### src/rtl/rv32i_pkg.sv
// Shared RV32I core definitions: fetch FSM states, reset/NOP constants and
// small PC helpers used by the fetch stage.
package rv32i_pkg;

    typedef enum logic [1:0] {
        FETCH   = 2'd0,
        CAPTURE = 2'd1,
        VALID   = 2'd2,
        HALT    = 2'd3
    } fetch_state_t;

    localparam logic [31:0] NOP_INSTR = 32'h0000_0013;
    localparam logic [31:0] IMEM_BASE = 32'h0000_1000;
    localparam logic [31:0] PC_STEP   = 32'd4;

    // Sequential successor; wraps modulo 2^32 by construction.
    function automatic logic [31:0] pc_inc(input logic [31:0] pc);
        return pc + PC_STEP;
    endfunction

    // Word-align a jump/branch target by clearing the byte-offset bits.
    function automatic logic [31:0] pc_align(input logic [31:0] target);
        return target & ~32'd3;
    endfunction

    function automatic logic pc_misaligned(input logic [31:0] target);
        return |target[1:0];
    endfunction

endpackage

### src/rtl/instr_fetch.sv
// Instruction fetch stage of the multicycle RV32I core: PC, instruction
// register and valid/ready hand-off to decode. Optional FETCH_MISALIGN_CHECK_EN
// halts on misaligned redirects instead of silently aligning them.
module instr_fetch
    import rv32i_pkg::*;
#(
    parameter logic [31:0] RESET_PC = IMEM_BASE
) (
    input  logic        clk,
    input  logic        reset,
    output logic [31:0] imem_address,
    input  logic [31:0] imem_data_out,
    output logic [31:0] instr,
    output logic [31:0] instr_pc,
    output logic [31:0] instr_pc_plus4,
    output logic        instr_valid,
    input  logic        instr_ready,
    input  logic        redirect_valid,
    input  logic [31:0] redirect_pc,
    output logic [31:0] fetch_count,
    output logic        misalign_err
);

    fetch_state_t state, state_next;
    logic [31:0]  pc, pc_next;
    logic [31:0]  instr_q;
    logic [31:0]  instr_pc_q;
    logic [31:0]  fetch_count_q;
    logic         capture;
    logic         accept;
    logic         halt_set;

    always_ff @(posedge clk or posedge reset) begin
        if (reset) begin
            state <= FETCH;
            pc    <= RESET_PC;
        end else begin
            state <= state_next;
            pc    <= pc_next;
        end
    end

    // Redirect overrides the sequential update and discards any in-flight read.
    always_comb begin
        state_next = state;
        pc_next    = pc;
        capture    = 1'b0;
        accept     = 1'b0;
        halt_set   = 1'b0;

        case (state)
            FETCH:   state_next = CAPTURE;
            CAPTURE: begin
                capture    = 1'b1;
                state_next = VALID;
            end
            VALID: begin
                if (instr_ready) begin
                    accept     = 1'b1;
                    pc_next    = pc_inc(pc);
                    state_next = FETCH;
                end
            end
            default: state_next = HALT;
        endcase

        if (redirect_valid && state != HALT) begin
            capture = 1'b0;
`ifdef FETCH_MISALIGN_CHECK_EN
            if (pc_misaligned(redirect_pc)) begin
                halt_set   = 1'b1;
                state_next = HALT;
            end else begin
                pc_next    = redirect_pc;
                state_next = FETCH;
            end
`else
            pc_next    = pc_align(redirect_pc);
            state_next = FETCH;
`endif
        end
    end

    always_ff @(posedge clk or posedge reset) begin
        if (reset) begin
            instr_q    <= NOP_INSTR;
            instr_pc_q <= RESET_PC;
        end else if (capture) begin
            instr_q    <= imem_data_out;
            instr_pc_q <= pc;
        end
    end

    always_ff @(posedge clk or posedge reset) begin
        if (reset) begin
            fetch_count_q <= '0;
        end else if (accept) begin
            fetch_count_q <= fetch_count_q + 32'd1;
        end
    end

`ifdef FETCH_MISALIGN_CHECK_EN
    logic misalign_q;

    always_ff @(posedge clk or posedge reset) begin
        if (reset) begin
            misalign_q <= 1'b0;
        end else if (halt_set) begin
            misalign_q <= 1'b1;
        end
    end

    assign misalign_err = misalign_q;
`else
    logic unused_halt;
    assign unused_halt  = halt_set;
    assign misalign_err = 1'b0;
`endif

    assign imem_address   = pc;
    assign instr          = instr_q;
    assign instr_pc       = instr_pc_q;
    assign instr_pc_plus4 = pc_inc(instr_pc_q);
    assign instr_valid    = (state == VALID);
    assign fetch_count    = fetch_count_q;

endmodule

### config.mk
export PLATFORM = asap7
export DESIGN_NAME = instr_fetch
export DESIGN_NICKNAME = d
export VERILOG_FILES = /design/src/rtl/rv32i_pkg.sv /design/src/rtl/instr_fetch.sv
export SDC_FILE = /design/constraint.sdc
export NUM_CORES = 1
export LEC_CHECK = 0
export ABC_AREA = 1
export BUFFER_PORTS_ARGS = -buffer_cell BUFx2_ASAP7_75t_R
export CORE_UTILIZATION = 30
export CORNER = BC
export DETAILED_ROUTE_END_ITERATION = 10
export GPL_ROUTABILITY_DRIVEN = 0
export PLACE_DENSITY = 0.49
export REMOVE_ABC_BUFFERS = 1
export SLEW_MARGIN = 20
export SYNTH_ARGS = -nofsm -noshare
export SYNTH_HDL_FRONTEND = slang
export SYNTH_SLANG_ARGS = --single-unit
### constraint.sdc
# times in ps, capacitances in fF
create_clock -name clk -period 510 [get_ports clk]
set_clock_uncertainty 15 [all_clocks]
set_input_delay 102 -clock clk [delete_from_list [all_inputs] [get_ports clk]]
set_output_delay 102 -clock clk [all_outputs]
set_load 2 [all_outputs]
* Word-level counts from Yosys, hierarchy flattened
Index checks and enable logic that the tools add are counted.
** Operators by class
- Add/subtract/negate cells :: 3
- Equality and inequality tests :: 4
- Multiplexer cells :: 10
- Reduce and logical (&&, ||, !) cells :: 5
** Operators with widths (number)
- 2-to-1 mux 32 bit :: 3
- adder 32 x 3 -> 32 bit (second input constant) :: 2
- adder 32 x 1 -> 32 bit (second input constant) :: 1
- case mux 2 bit (3 select lines) :: 1
- 2-to-1 mux 1 bit :: 4
- 2-to-1 mux 2 bit :: 2
- nonzero test 2 bit :: 2
- != test 3 x 1 -> 1 bit (second input constant) :: 1
- == test 2 x 1 -> 1 bit (second input constant) :: 1
- == test 2 bit (second input constant) :: 1
- zero test 2 bit :: 1
- != test 2 bit (second input constant) :: 1
- AND reduction 2 bit :: 1
- logical AND 1 bit :: 1
** Word-level totals
- Bits in registers :: 130
- Bits of input ports :: 68
- Output and inout port bits :: 162
- Word-level logic and storage cells :: 27

* Depth between registers and ports, before layout
- Depth after elaboration :: 4
- Mapped depth :: 9
- Mapped depth without buffers :: 8

* Least setup slack after synthesis
OpenSTA, ideal clock, no wires.
- Kind :: reg-to-output
- Start point :: register instr_pc_q[2] (netlist: instr_pc[2])
- End point :: output instr_pc_plus4[19]
- Arrival :: 179.7 ps
- Path slack :: 213.3 ps
- Stages on the path, launching flop included :: 7
- Cells stage by stage :: DFFASRHQNx1 NOR2x2 AND3x1 BUFx3 AND2x2 AND2x2 XOR2x2
** On the way
- Cells in the longest elaborated chain, start to end :: 1
** RTL lines
- start, declared :: RTL line instr_fetch.sv:27 : logic [31:0] instr_pc_q;
- start signal, assigned :: RTL line instr_fetch.sv:90 : instr_pc_q <= pc;
- adder 32 x 3 -> 32 bit :: RTL line rv32i_pkg.sv:18 : return pc + PC_STEP;
- end, declared :: RTL line instr_fetch.sv:15 : output logic [31:0] instr_pc_plus4,
No other way between the ends.

* Final worst setup path
- Start point :: register instr_pc_q[2] (netlist: instr_pc[2])
- End point :: output instr_pc_plus4[22]
The elaborated chain is that of the path after synthesis.

==> summary.md <==
| Metric | Value |
|---|---|
| Outcome | finished clean |
| Layout Cell Area excl Fill | 147.3 um^2 |
| Count of nets after finishing | roughly 1300 |
| Placement Cell Area | roughly 140 um^2 |
| Layout Utilization | a little under two fifths |
| Data arrival time of the critical path | 274 ps |
| Flop-to-flop setup slack | between 200 and 250 ps |
| Netlist cell types | 34 |
| Share of the yosys chip area belonging to registers | approximately two fifths |
| Leakage power figure | 82.26 nW |
| Maximum achievable frequency | approximately 2.6 GHz |
| Wire length of the first global-routing pass | ~4500 um |
| Startpoint class of the critical path | register |
| Setup repair after global routing missed its margin | no |
| Ratio of cells with drive above 1 in the final layout | between 20% and 30% |
| Slack of the critical path | between 100 and 150 ps |
| Number of antenna-violating nets in the routed design | 0 |
| Effective utilization at floorplan | a little under a third |
| FF+latch count, synth | around 130 |
| Overall die height | 21.90 um |
| Crit path capture | instr_pc_plus4[22] |
| Relative slew slack | 28.05% |
| Post-cts repair resize count | 0 |
| Dominant synthesized flop cell | DFFASRHQNx1 |
| Number of global-route vias before repair | approximately 8200 |
| Number of core rows | 73 |
| Slowest stage cell, crit path | DFFASRHQNx1 |
| Average cell area after synthesis | roughly 0.13 um^2 |
| Setup TNS Final | 0 ps |
| Average detailed-routed wire length per instance | approximately 2.1 um |
| Endpoint of the worst-slack reg-to-reg timing path | imem_address[16] |
| Peak VDD IR | 1.834 mV |
| Clock root buffer master | BUFx4 |
| Width of the die | 21.90 um |
| Leading cell type in the layout, fill and taps excluded | BUFx2 |
| Worst Setup SP | instr_pc[2] |
| Routed wire length | 2993 um |
| Async S/R FF share, synth | 100.0% |
| Antenna Diode Count | 0 |
| Critical Path Fanout Max | 8 |
| Detailed Routing Iterations Pass 1 | 4 |
| Total setup buffers inserted after CTS | 0 |
| Clock edge transition at the registers on the reported setup and hold paths | about 12 ps |
| Mapped Cells | roughly 920 |
| Ys Warns | 1 |
| Slowest stage delay, CP | about 55 ps |
| Clock sinks | 126 |
| Reg-to-reg critical path startpoint | state[0] |
| Final HPWL from detailed placement | approximately 2400 um |
| R2r worst-path depth | 7 |
| Period utilization | around 77% |
| Chain of cells forming the critical path | NOR2x2 -> AND3x1 -> NAND3x1 -> NOR2x1 -> XOR2x2 -> BUFx2 |
| Commonest cells after routing, fill and taps aside | 222 x BUFx2, 159 x NOR2x1, 153 x INVx1 |
| Power density over cell area | 4450 nW/um^2 |
| Slew at the pin closest to its max-slew limit | about 230 ps |
| Total standard cell area after synthesis | 118.8 um^2 |
| Hold violation count in the final report | 0 |
| Final setup fails | 0 |
| Global route total overflow | 0 |
| CTS tree | done |
| Number of top-level design ports | 230 |
| Count of buffers inserted at the top-level ports | 220 |
| Worst hold-check path type | register to register |
| Global router's overall resource usage | about 7.6% |
| Via count normalized by instance count | 6.172 |
| Number of max-slew violations in the final report | 0 |
| Number of buffers inserted during clock tree synthesis | 17 |
| Remaining routing DRC violations | 0 |
| Pin count of the biggest net entering global routing | between 60 and 70 |
| Crit. End Element | output port |
| Floorplan core area | 391.7 um^2 |
| Required time of the critical path | roughly 390 ps |
| Number of vias after detailed routing | about 8700 |
| Post-place setup slack | about 160 ps |
| Maximum buffer depth of the clock tree | 2 |
| # H-tree levels | 4 |
| Latest clock arrival within the worst-skew pair | approximately 64 ps |
| Hold-fix buffers, CTS | 0 |
| Relative area change from synthesis to final layout | 23.99% |
| Cell depth of the worst min-delay path | 2 |
| Start-to-end type of the worst setup path | register to output port |
| Number of max-cap violations | 0 |
| Min Tclk post-route | 391.0 ps |
| DIE AREA | about 480 um^2 |
| Number of violations reported at the end of detailed-routing iteration 0 | 115 |
## cell families after synthesis
| kind of cell | after synthesis | share of synthesized area (%) |
|---|---|---|
| and+or+nand+nor | 382 | 30.33 |
| buffers and inverters | 203 | 8.787 |
| AOI/OAI and AO/OA | 168 | 15.21 |
| DFF | 126 | 40.21 |
| xor gates and xnor gates | 40 | 5.400 |
| other | 2 | 0.07364 |
## stage by stage
stage / power (mW) / hold WS (ps) / std cells
detailed placement: 0.2620 / 32.50 / 1383
finish: 0.6555 / 32.99 / 1415
global placement: 0.2619 / 32.74 / 1383
CTS: 0.6635 / 31.56 / 1415
floorplan: 0.2470 / 30.10 / 1009
global route: 0.6793 / 31.59 / 1415
## worst max-delay path: cells and delay by family (launching register included)
family | cells | cell delay (ps)
DFF | 1 | 55
and+or+nand+nor | 4 | 106
xor gates and xnor gates | 1 | 32
buffers and inverters | 1 | 15
## sequential cells by signal (all words and copies together), names as in the netlist
name	count
instr_pc	30
state	2
imem_address	30
fetch_count	32
instr	32
## synth_stat cells, types with 12 or more instances
master / number / area share [%]
NOR2x1: 159 / 12
INVx1: 154 / 5.7
DFFASRHQNx1: 126 / 40
NAND2x1: 85 / 6.3
AO21x1: 70 / 5.2
AND3x1: 58 / 4.3
XOR2x2: 40 / 5.4
OAI21x1: 36 / 3.5
BUFx2: 33 / 2.0
AND2x2: 28 / 2.1
AOI21x1: 21 / 2.1
AOI22x1: 16 / 2.0
NAND3x1: 12 / 1.6
## power by group
part | total (mW) | internal [mW] | leakage, nW | switching, mW
combinational | 0.0328 | 0.00954 | 64.6 | 0.0232
sequential | 0.224 | 0.224 | 13.3 | 0
clock | 0.399 | 0.226 | 4.42 | 0.173
## layer usage
metal  track usage, %  vias to the layer above  wire length (um)
M7                  0                        -                 0
M6                  0                        0                 0
M5              3.416                        0               185
M4              2.520                      168               170
M3              14.32                      371              1385
M2              17.37                     4791              1252
M1                  -                     3404                 -
## worst min path at each step
stage	slack, ps	from	to
final	33	instr[26]	instr[26]
after CTS	32	redirect_pc[27]	imem_address[27]
after global placement	33	instr[7]	instr[7]
after global routing	32	redirect_pc[28]	imem_address[28]
after floorplan	30	fetch_count[9]	fetch_count[9]
after detailed placement	33	instr[1]	instr[1]
## final cells by class
type                    count  area [um^2]
clock buffers              21        3.922
clock inverters            11       0.9914
fillers                  2170        244.4
inverters                 160        7.130
multi-input cells         590        60.57
flip-flops and latches    126        47.76
well taps                 146        4.257
tie cells                 133        5.817
repair buffers            228        16.85
(Power assumes the default switching activity.)
